===== src/rtl/slow_clock_meter.sv =====
// Measures the period and high time of slow_clock in quick_clock cycles.
// Also flags lock after repeated equal periods, and timeout when slow_clock stops.
module slow_clock_meter #(
  parameter int WIDTH       = 32,
  parameter int TIMEOUT     = 1000000,
  parameter int LOCK_COUNT  = 4,
  parameter int SYNC_STAGES = 2
) (
  input  logic             quick_clock,
  input  logic             reset,
  input  logic             slow_clock,
  output logic [WIDTH-1:0] period,
  output logic [WIDTH-1:0] high_time,
  output logic             period_valid,
  output logic             locked,
  output logic             timeout
);

  localparam int MW = $clog2(LOCK_COUNT + 1);

  localparam logic [WIDTH-1:0] TIMEOUT_V = WIDTH'(TIMEOUT);
  localparam logic [WIDTH-1:0] ONE_V     = WIDTH'(1);
  localparam logic [MW-1:0]    LOCK_V    = MW'(LOCK_COUNT);
  localparam logic [MW-1:0]    MONE_V    = MW'(1);

  localparam logic [1:0] ST_IDLE    = 2'd0;
  localparam logic [1:0] ST_MEASURE = 2'd1;
  localparam logic [1:0] ST_TIMEOUT = 2'd2;

  logic [SYNC_STAGES-1:0] sync_reg;
  logic [SYNC_STAGES-1:0] sync_next;
  logic                   s_d_reg;
  logic                   s;
  logic                   rise;
  logic                   fall;

  logic [1:0]       state_reg,  state_next;
  logic [WIDTH-1:0] cnt_reg,    cnt_next;
  logic [WIDTH-1:0] hcnt_reg,   hcnt_next;
  logic [WIDTH-1:0] period_reg, period_next;
  logic [WIDTH-1:0] high_reg,   high_next;
  logic             valid_reg,  valid_next;
  logic             locked_reg, locked_next;
  logic [MW-1:0]    match_reg,  match_next;
  logic [MW-1:0]    match_inc;

  generate
    for (genvar gi = 0; gi < SYNC_STAGES; gi++) begin : g_sync
      if (gi == 0) begin : g_first
        assign sync_next[gi] = slow_clock;
      end else begin : g_rest
        assign sync_next[gi] = sync_reg[gi-1];
      end
    end
  endgenerate

  assign s    = sync_reg[SYNC_STAGES-1];
  assign rise = s & ~s_d_reg;
  assign fall = ~s & s_d_reg;

  // Match count saturates so a long locked run cannot wrap back below LOCK_COUNT.
  assign match_inc = (match_reg == LOCK_V) ? LOCK_V : match_reg + MONE_V;

  always_comb begin
    cnt_next = cnt_reg;
    if (rise) begin
      cnt_next = ONE_V;
    end else if (cnt_reg != TIMEOUT_V) begin
      cnt_next = cnt_reg + ONE_V;
    end
  end

  always_comb begin
    hcnt_next = hcnt_reg;
    if (rise) begin
      hcnt_next = ONE_V;
    end else if (s && (hcnt_reg != TIMEOUT_V)) begin
      hcnt_next = hcnt_reg + ONE_V;
    end
  end

  always_comb begin
    state_next  = state_reg;
    period_next = period_reg;
    high_next   = high_reg;
    valid_next  = 1'b0;
    locked_next = locked_reg;
    match_next  = match_reg;
    case (state_reg)
      ST_IDLE: begin
        if (rise) begin
          state_next = ST_MEASURE;
        end else if (cnt_reg == TIMEOUT_V) begin
          state_next  = ST_TIMEOUT;
          locked_next = 1'b0;
          match_next  = '0;
        end
      end
      ST_MEASURE: begin
        if (rise) begin
          period_next = cnt_reg;
          valid_next  = 1'b1;
          // Compare against the previous period so lock means "stable", not "some value".
          if (cnt_reg == period_reg) begin
            match_next = match_inc;
            if (match_inc == LOCK_V) begin
              locked_next = 1'b1;
            end
          end else begin
            match_next  = '0;
            locked_next = 1'b0;
          end
        end else begin
          if (fall) begin
            high_next = hcnt_reg;
          end
          if (cnt_reg == TIMEOUT_V) begin
            state_next  = ST_TIMEOUT;
            locked_next = 1'b0;
            match_next  = '0;
          end
        end
      end
      ST_TIMEOUT: begin
        if (rise) begin
          state_next = ST_MEASURE;
        end
      end
      default: begin
        state_next = ST_IDLE;
      end
    endcase
  end

  always_ff @(posedge quick_clock) begin
    if (reset) begin
      sync_reg   <= '0;
      s_d_reg    <= 1'b0;
      state_reg  <= ST_IDLE;
      cnt_reg    <= '0;
      hcnt_reg   <= '0;
      period_reg <= '0;
      high_reg   <= '0;
      valid_reg  <= 1'b0;
      locked_reg <= 1'b0;
      match_reg  <= '0;
    end else begin
      sync_reg   <= sync_next;
      s_d_reg    <= s;
      state_reg  <= state_next;
      cnt_reg    <= cnt_next;
      hcnt_reg   <= hcnt_next;
      period_reg <= period_next;
      high_reg   <= high_next;
      valid_reg  <= valid_next;
      locked_reg <= locked_next;
      match_reg  <= match_next;
    end
  end

  assign period       = period_reg;
  assign high_time    = high_reg;
  assign period_valid = valid_reg;
  assign locked       = locked_reg;
  assign timeout      = (state_reg == ST_TIMEOUT);

endmodule


===== config.mk =====
export PLATFORM = ihp-sg13g2
export DESIGN_NAME = slow_clock_meter
export DESIGN_NICKNAME = d
export VERILOG_FILES = /design/src/rtl/slow_clock_meter.sv
export SDC_FILE = /design/constraint.sdc
export NUM_CORES = 1
export LEC_CHECK = 0
export ABC_CLOCK_PERIOD_IN_PS = 1690
export BUFFER_PORTS_ARGS = -buffer_cell sg13g2_buf_2
export CAP_MARGIN = 15
export CORE_MARGIN = 20
export CORE_UTILIZATION = 50
export DETAILED_ROUTE_END_ITERATION = 8
export PLACE_DENSITY = 0.67
export SLEW_MARGIN = 10
export SYNTH_ARGS = -nofsm -noshare
export SYNTH_HDL_FRONTEND = slang
export SYNTH_SLANG_ARGS = --single-unit

===== constraint.sdc =====
create_clock -name quick_clock -period 1.69 [get_ports quick_clock]
set_input_delay 0.338 -clock quick_clock [delete_from_list [all_inputs] [get_ports quick_clock]]
set_output_delay 0.338 -clock quick_clock [all_outputs]
set_load 0.05 [all_outputs]

==> run_results.csv, run 1 <==
group,metric,value,unit
route,drt_iter0_drc,273,
synthesis,synth_seq_cells,138,
clocking,cts_setup_buffers,0,
placed_design,hpwl,17600,um
synthesis,synth_common_cells,"nand2_1, dfrbpq_1, a21oi_1",
route,route.metal4.wl,744,um
global_route,grt_max_degree,17,
finish,syn_to_final_growth,24.2,%
route,wl_metal2,13500,um
timing,drv_fanout,1,
finish,drive_above_1_share,0.126,
timing,hold_viol_final,0,
clocking,cts-resized-gates,0,
route,metal3_length,8810,um
clocking,cts-root-buf,"buf_8",
clocking,cts_inserted_buffers,49,
setup_path,startpoint_type,"flip-flop",
placed_design,portBuffers,69,
global_route,antenna_found_initial,0,
finish,post-route-util,0.637,
clocking,htreeDepth,5,
synthesis,synthMuxAreaShare,0.00434,
finish,antenna_cells,0,
finish,fillers,1254,
route,drc_errors,0,
route,top_layer_used,"Metal5",
timing,fin_crit,1510,ps
timing,max_freq,661,MHz
global_route,grt_remaining_overflow,0,
setup_path,worstSetupPathType,"reg2reg",
global_route,grt_pass1_wl,36500,um
timing,tns,0,ps
floorplanning,chipHeight,198,um
flow_run,cap_violations,0,
route,wl_per_cell,22.8,um
timing,setup_viol,0,
timing,drv_slew,0,
route,vias_per_cell,5.54,
floorplanning,fp.dieW,198,um
floorplanning,taps,0,
floorplanning,initial_core_util,0.513,
setup_path,crit_arrival,1760,ps
global_route,grt_usage,0.0796,
timing,period_share,0.895,
power_and_ir_drop,leakage,640,nW
global_route,grt_pass1_vias,5565,
min_path,min_from,"slow_clock",
setup_path,crit_required,1940,ps
min_path,hold_path.class,"in2reg",
route,first_pass_iters,5,
floorplanning,core_area,24500,um^2
setup_path,endpoint_kind,"flip-flop",
timing,relSlewSlack,0.888,
synthesis,synthDominantCellAreaShare,0.539,
finish,final_cell_area,15600,um^2
synthesis,synth-xor-area-share,0.0972,
floorplanning,row_count,41,
clocking,insertion_delay,370,ps
outcome,status,"finished with violations",
synthesis,synth.most_common_cell,"nand2_1",
floorplanning,die-area,39400,um^2
outcome,violations,"max-fanout violations",
synthesis,yosys.area.top_type,"dfrbpq_1",
power_and_ir_drop,ir_worst_vdd,7.24,mV
finish,layout.nets,1003,
clocking,cts.sinks,138,
clocking,holdBufCountCts,0,
route,postRouteAntennaNets,0,
clocking,clockBufferDepth,3,
synthesis,syn-cell-area,12600,um^2
synthesis,yosysSeqAreaShare,0.539,
synthesis,synthSimpleGateAreaFrac,0.240,
timing,grt_setup_unrepaired,"false",
placed_design,gp_congestion,0.511,
placed_design,placed_area,14000,um^2
synthesis,synth_area_leaders,"dfrbpq_1, nand2_1, a21oi_1",
timing,worst_pin_slew,280,ps
synthesis,yosys_warnings,1,
route,via_count,5580,
setup_path,crit_fanout,5,
synthesis,synth_comb_area_leader,"simple AND/OR/NAND/NOR gates",
synthesis,avgSynthCellArea,16.8,um^2
clocking,cts_tree,"built",
clocking,clk_pin_slew_worst_paths,30,ps
setup_path,crit_path_start,"hcnt_reg[1]$_SDFFE_PP0P_",
synthesis,synth_cell_type_count,34,
synthesis,synthFlopType,"dfrbpq_1",
setup_path,reg2reg_from,"hcnt_reg[1]$_SDFFE_PP0P_",
synthesis,synth_cells,745,
timing,worst_clock_skew,10.4,ps
synthesis,synth_compound_area_frac,0.0665,
floorplanning,io-pin-count,70,
power_and_ir_drop,pwr_density_cell,550,nW/um^2
route,wirelength,23000,um
per-layer routing:
metal	track usage	up-vias
Metal1	-	2955
Metal2	0.220	2502
Metal3	0.110	121
Metal4	0.00136	2
Metal5	0	-
where the power goes:
part	switching [mW]	internal [mW]
Clock	1.18	2.82
Combinational	0.103	0.0298
Sequential	0.00560	4.44
Total	1.29	7.29
critical path, cell delays in order, from the launching register on:
cell	delay, ps
dfrbpq_1	230
and4_1	220
and4_2	240
nand3_1	170
nor4_2	210
nand4_1	180
mux2_1	160
layout make-up:
cell class | instances | area [um^2] | area share
Inverter | 10 | 54.4 | 0.00349
Timing Repair Buffer | 133 | 1100 | 0.0703
Tie cell | 138 | 1000 | 0.0643
Clock buffer | 49 | 1500 | 0.0965
Sequential cell | 138 | 6760 | 0.434
Clock inverter | 10 | 54.4 | 0.00349
Multi-Input combinational cell | 530 | 5110 | 0.328
cell families after synthesis:
| logic type | count (synthesis) |
|---|---|
| buf+inv | 76 |
| simple gates | 353 |
| mux | 3 |
| compound gates | 90 |
| flops | 138 |
| xor+xnor | 84 |
| other cells | 1 |
worst paths after layout:
kind | cells past startpoint | to | slack [ps]
setup reg to reg | 6 | hcnt_reg[31]$_SDFFE_PP0P_ | 180
hold reg to reg | 1 | sync_reg[1]$_SDFF_PP0_ | 270
setup / recovery | 6 | hcnt_reg[31]$_SDFFE_PP0P_ | 180
hold / removal | 2 | sync_reg[0]$_SDFF_PP0_ | 130
through the flow:
| stage | worst slack [ps] | hold WS [ps] | total power [mW] | std cells |
|---|---|---|---|---|
| 2_1_floorplan | 173 | 246 | 4.59 | 882 |
| 3_3_place_gp | 204 | 271 | 4.60 | 946 |
| 3_5_place_dp | 111 | 270 | 4.61 | 947 |
| 4_1_cts | 99.8 | 117 | 8.61 | 1006 |
| 5_1_grt | 85.2 | 101 | 8.80 | 1008 |
| 6_report | 177 | 131 | 8.58 | 1008 |
cells in the final DEF (no fill, tap or decap), drive strengths merged, types with 6 or more instances in the layout:
master / instances
buf: 182
nand2: 161
dfrbpq: 138
tiehi: 138
a21oi: 76
nor2: 71
xnor2: 47
xor2: 37
nand4: 27
nand3: 21
inv: 20
nor4: 18
and2: 13
o21ai: 10
and4: 8
nand2b: 7
nor2b: 6
and3: 6
nor3: 6
Note: power is estimated with default switching activity, not from simulation.
==> run 2: changes to the inputs <==
--- a/config.mk
+++ b/config.mk
@@ -10,6 +10,7 @@
 export CAP_MARGIN = 15
 export CORE_MARGIN = 20
 export CORE_UTILIZATION = 50
+export CTS_BUF_LIST = sg13g2_buf_16
 export DETAILED_ROUTE_END_ITERATION = 8
 export PLACE_DENSITY = 0.67
 export SLEW_MARGIN = 10
==> run 2 against run 1 <==
Against the previous run: the run still ends with max-fanout violations unresolved; register-to-register slack about the same; clock-buffer cell count unchanged; fmax decreased by 0.41%; via count increased by 0.50%; sequential power about the same; combinational power about the same.
==> run_results.csv, run 2 (synthesized netlist as in run 1, its figures left out) <==
group,metric,value,unit
power_and_ir_drop,pwr_density_cell,626,nW/um^2
floorplanning,chipHeight,198,um
clocking,holdBufCountCts,0,
clocking,cts-root-buf,"buf_16",
setup_path,crit_arrival,1680,ps
timing,period_share,0.899,
timing,grt_setup_unrepaired,"false",
clocking,clk_pin_slew_worst_paths,20,ps
finish,final_cell_area,16300,um^2
clocking,cts-resized-gates,0,
placed_design,placed_area,14000,um^2
clocking,insertion_delay,290,ps
clocking,cts_tree,"built",
route,wl_metal2,13800,um
timing,hold_viol_final,0,
clocking,cts_inserted_buffers,49,
finish,fin_cells,1008,
setup_path,worstSetupPathType,"reg2reg",
setup_path,crit_fanout,5,
timing,max_freq,658,MHz
finish,layout.nets,1003,
timing,relSlewSlack,0.889,
finish,post-route-util,0.666,
global_route,grt_remaining_overflow,0,
setup_path,crit_required,1850,ps
finish,syn_to_final_growth,29.9,%
outcome,status,"finished with violations",
min_path,hold_path.class,"in2reg",
outcome,violations,"max-fanout violations",
placed_design,portBuffers,69,
route,first_pass_iters,4,
floorplanning,io-pin-count,70,
clocking,htreeDepth,5,
global_route,antenna_found_initial,0,
placed_design,dp_slack,111,ps
timing,drv_slew,0,
timing,setup_slack,171,ps
global_route,grt_max_degree,17,
finish,final_cell_mix,"nand2_1, dfrbpq_1, tiehi, a21oi_1, buf_2",
route,vias_per_cell,5.56,
route,via_count,5608,
floorplanning,core_area,24500,um^2
route,postRouteAntennaNets,0,
timing,worst_clock_skew,7.98,ps
power_and_ir_drop,leakage,620,nW
timing,fin_crit,1520,ps
timing,setup_viol,0,
finish,fillers,1184,
route,route.metal4.wl,741,um
finish,antenna_cells,0,
route,wl_per_cell,23.3,um
finish,final_common_cell,"nand2_1",
clocking,clockBufferDepth,3,
timing,worst_pin_slew,279,ps
global_route,grt_pass1_vias,5596,
route,wirelength,23500,um
floorplanning,die-area,39400,um^2
placed_design,gp_congestion,0.511,
setup_path,startpoint_type,"flip-flop",
clocking,cts.sinks,138,
placed_design,hpwl,17600,um
floorplanning,fp.dieW,198,um
timing,drv_fanout,1,
route,drt_iter0_drc,257,
route,drc_errors,0,
timing,tns,0,ps
placed_design,place_inst,947,
floorplanning,taps,0,
floorplanning,row_count,41,
floorplanning,initial_core_util,0.513,
route,metal3_length,8950,um
finish,drive_above_1_share,0.126,
flow_run,cap_violations,0,
global_route,grt_pass1_wl,37300,um
global_route,grt_usage,0.0815,
power_and_ir_drop,ir_worst_vdd,13.2,mV
setup_path,endpoint_kind,"flip-flop",
-- run 2: cell count changes in the layout (fill, tap and decap cells not counted) --
cell,change
buf_8,-33
buf_16,+33
-- run 2: power by group --
part / internal (mW) / total, mW / switching [mW]
Clock: 4.21 / 5.63 / 1.42
Combinational: 0.0298 / 0.133 / 0.103
Sequential: 4.44 / 4.45 / 0.00564
-- run 2: final timing paths --
check | slack, ps | cells past startpoint | startpoint | to
worst min register to register | 270 | 1 | sync_reg[0]$_SDFF_PP0_ | sync_reg[1]$_SDFF_PP0_
worst max-delay path | 170 | 6 | hcnt_reg[1]$_SDFFE_PP0P_ | hcnt_reg[31]$_SDFFE_PP0P_
worst min-delay path | 210 | 2 | slow_clock | sync_reg[0]$_SDFF_PP0_
worst max register to register | 170 | 6 | hcnt_reg[1]$_SDFFE_PP0P_ | hcnt_reg[31]$_SDFFE_PP0P_
-- run 2: layout make-up --
type                            instances  area (um^2)  share of cell area
Clock buffer                           49         2220               0.136
Clock inverter                         10         54.4             0.00334
Inverter                               10         54.4             0.00334
Multi-Input combinational cell        530         5110               0.314
Sequential cell                       138         6760               0.415
Tie cell                              138         1000              0.0614
Timing Repair Buffer                  133         1100              0.0672
-- run 2: worst max-delay path: stages, from the launching register on --
cell,delay (ps)
dfrbpq_1,220
and4_1,230
and4_2,240
nand3_1,160
nor4_2,210
nand4_1,180
mux2_1,160
-- run 2: stage by stage --
| step | hold slack [ps] | power, mW |
|---|---|---|
| floorplan | 246 | 4.59 |
| global placement | 271 | 4.60 |
| detailed placement | 270 | 4.61 |
| CTS | 188 | 10.3 |
| global route | 183 | 10.4 |
| finish | 210 | 10.2 |
-- run 2: what timing repair did --
| item | in CTS | in global routing |
|---|---|---|
| hold endpoints to repair | 0 | 0 |
| setup buffers | 0 | 2 |
| setup endpoints to repair | 0 | 2 |
-- run 2: metal layers --
metal | global-route usage | share of wire
Metal2 | 0.229 | 0.59
Metal3 | 0.111 | 0.38
Metal4 | 0.000569 | 0.031
Metal5 | 0 | 0
==> run 3: changes to the inputs <==
--- a/config.mk
+++ b/config.mk
@@ -6,13 +6,14 @@
 export NUM_CORES = 1
 export LEC_CHECK = 0
 export ABC_CLOCK_PERIOD_IN_PS = 1690
-export BUFFER_PORTS_ARGS = -buffer_cell sg13g2_buf_2
+export BUFFER_PORTS_ARGS = -buffer_cell sg13g2_buf_4
 export CAP_MARGIN = 15
-export CORE_MARGIN = 20
-export CORE_UTILIZATION = 50
+export CELL_PAD_IN_SITES_DETAIL_PLACEMENT = 1
+export CELL_PAD_IN_SITES_GLOBAL_PLACEMENT = 1
+export CORE_UTILIZATION = 48
 export CTS_BUF_LIST = sg13g2_buf_16
 export DETAILED_ROUTE_END_ITERATION = 8
-export PLACE_DENSITY = 0.67
+export PLACE_DENSITY = 0.78
 export SLEW_MARGIN = 10
 export SYNTH_ARGS = -nofsm -noshare
 export SYNTH_HDL_FRONTEND = slang
==> run 3 against run 2 <==
Against the previous run: the flow still finishes with violations (max-fanout violations); critical path depth rose by 1; first-iteration DRC count fell by 1.9%; sequential power barely moved; clock-buffer cell count did not move; global-route usage rose by 1.2 points; flip-flop and latch count did not move; critical endpoint is now hcnt_reg[29]$_SDFFE_PP0P_; sequential share of layout area fell by 0.80 points; largest power group unchanged; non-clock buffer count fell by 8; hold slack got worse by 4.0 ps.
==> run_results.csv, run 3 (synthesized netlist as in run 1, its figures left out) <==
group,metric,value,unit
setup_path,worstSetupPathType,"reg2reg",
finish,final_cell_mix,"nand2_1, dfrbpq_1, tiehi, a21oi_1, nor2_1",
clocking,htreeDepth,5,
route,metal3_length,9650,um
finish,layout.nets,995,
timing,grt_setup_unrepaired,"false",
route,drc_errors,0,
power_and_ir_drop,leakage,579,nW
floorplanning,io-pin-count,70,
floorplanning,initial_core_util,0.490,
power_and_ir_drop,intPower,8.68,mW
route,first_pass_iters,4,
clocking,clk_pin_slew_worst_paths,20,ps
floorplanning,fp.dieW,197,um
setup_path,regToRegSetupSlack,140,ps
timing,hold_viol_final,0,
setup_path,r2r_end,"hcnt_reg[29]$_SDFFE_PP0P_",
route,vias_per_cell,5.63,
clocking,cts-root-buf,"buf_16",
placed_design,hpwl,19600,um
power_and_ir_drop,p_switching,1.56,mW
placed_design,portBuffers,69,
floorplanning,taps,0,
floorplanning,die-area,38700,um^2
setup_path,worst_r2r_path_depth,7,
setup_path,cpLargestDelayFamily,"simple AND/OR/NAND/NOR gates",
power_and_ir_drop,power.share.clock,0.552,
global_route,grt_max_degree,17,
setup_path,path_cells,"and4_1, and4_2, nand3_1, nor4_2, buf_1, nand2_1, mux2_1",
timing,fin_crit,1550,ps
timing,relSlewSlack,0.853,
timing,worst_pin_slew,370,ps
setup_path,crit_arrival,1720,ps
power_and_ir_drop,ir_worst_vdd,13.6,mV
timing,max_freq,646,MHz
global_route,grt_usage,0.0936,
finish,syn_to_final_growth,32.5,%
power_and_ir_drop,pwr_density_cell,616,nW/um^2
outcome,violations,"max-fanout violations",
clocking,holdBufCountCts,0,
setup_path,crit_cells,7,
setup_path,reg2reg_from,"hcnt_reg[2]$_SDFFE_PP0P_",
route,drt_iter0_drc,252,
setup_path,crit_path_top_delay_cell,"and4_1",
setup_path,critical_path.endpoint,"hcnt_reg[29]$_SDFFE_PP0P_",
route,via_count,5630,
route,wirelength,26400,um
finish,drive_above_1_share,0.129,
setup_path,endpoint_kind,"flip-flop",
setup_path,crit_path_start,"hcnt_reg[2]$_SDFFE_PP0P_",
floorplanning,core_area,25600,um^2
floorplanning,chipHeight,197,um
timing,drv_slew,0,
timing,worst_clock_skew,2.96,ps
finish,final_common_cell,"nand2_1",
power_and_ir_drop,combPwrFrac,0.013,
clocking,cts-resized-gates,0,
clocking,cts_setup_buffers,0,
timing,period_share,0.917,
power_and_ir_drop,switching_share,0.152,
setup_path,crit_required,1860,ps
setup_path,cpPeakStageDelay,240,ps
outcome,status,"finished with violations",
clocking,cts.sinks,138,
setup_path,startpoint_type,"flip-flop",
min_path,hold_path.class,"in2reg",
clocking,insertion_delay,280,ps
global_route,grt_pass1_vias,5941,
clocking,cts_tree,"built",
finish,final_cell_area,16600,um^2
timing,tns,0,ps
route,postRouteAntennaNets,0,
finish,antenna_cells,0,
placed_design,gp_congestion,0.491,
timing,drv_fanout,1,
floorplanning,row_count,42,
timing,setup_viol,0,
placed_design,placed_area,14300,um^2
flow_run,cap_violations,0,
clocking,clockBufferDepth,3,
route,wl_metal2,15700,um
route,route.metal4.wl,1020,um
route,wl_per_cell,26.4,um
setup_path,crit_buf_inv,1,
setup_path,crit_fanout,5,
clocking,cts_inserted_buffers,49,
global_route,grt_pass1_wl,42100,um
global_route,grt_remaining_overflow,0,
global_route,antenna_found_initial,0,
power_and_ir_drop,seq_power_share,0.435,
==> run 3: cell types whose count changed in the layout (fill, tap and decap cells not counted) <==
cell	before	now
buf_2	72	5
buf_4	0	69
buf_1	61	51
==> run 3: power groups by stage <==
stage	sequential [mW]	combinational, mW	clock (mW)
6_report	4.45	0.132	5.66
3_3_place_gp	4.48	0.121	0
5_1_grt	4.45	0.151	5.86
4_1_cts	4.45	0.126	5.69
2_1_floorplan	4.48	0.108	0
3_5_place_dp	4.48	0.123	0
==> run 3: layout make-up <==
class	count	area [um^2]
clock inverter	10	54.4
multi-input combinational	530	5110
tie	138	1000
sequential	138	6760
fill	1592	8980
clock buffer	49	2220
inverter	10	54.4
timing repair buffer	125	1420
==> run 3: through the flow <==
stage               instances   util  power [mW]  hold slack [ps]  setup WS, ps
floorplan                 882      -        4.59              246           173
global placement          941  0.560        4.61              285           218
detailed placement        941  0.560        4.61              281           154
CTS                      1000  0.649        10.3              188           148
global route             1000  0.649        10.5              181          28.3
finish                   1000  0.649        10.2              206           141
==> run 3: how the worst min path moves through the flow <==
stage,from,to,slack (ps),cells after the start
2_1_floorplan,sync_reg[0]$_SDFF_PP0_,sync_reg[1]$_SDFF_PP0_,250,1
3_3_place_gp,sync_reg[0]$_SDFF_PP0_,sync_reg[1]$_SDFF_PP0_,290,1
3_5_place_dp,sync_reg[0]$_SDFF_PP0_,sync_reg[1]$_SDFF_PP0_,280,1
4_1_cts,slow_clock,sync_reg[0]$_SDFF_PP0_,190,2
5_1_grt,slow_clock,sync_reg[0]$_SDFF_PP0_,180,2
6_report,slow_clock,sync_reg[0]$_SDFF_PP0_,210,2
==> run 3: metal layers <==
layer,share of wire,GRT usage
Metal2,0.60,0.268
Metal3,0.37,0.119
Metal4,0.039,0.00527
Metal5,0.00023,0
==> run 3: worst reg2reg max path: cells and delay by family (launching register included) <==
| family | cells | stage delay [ps] |
|---|---|---|
| flops | 1 | 210 |
| buf+inv | 1 | 160 |
| simple gates | 5 | 920 |
| mux | 1 | 130 |
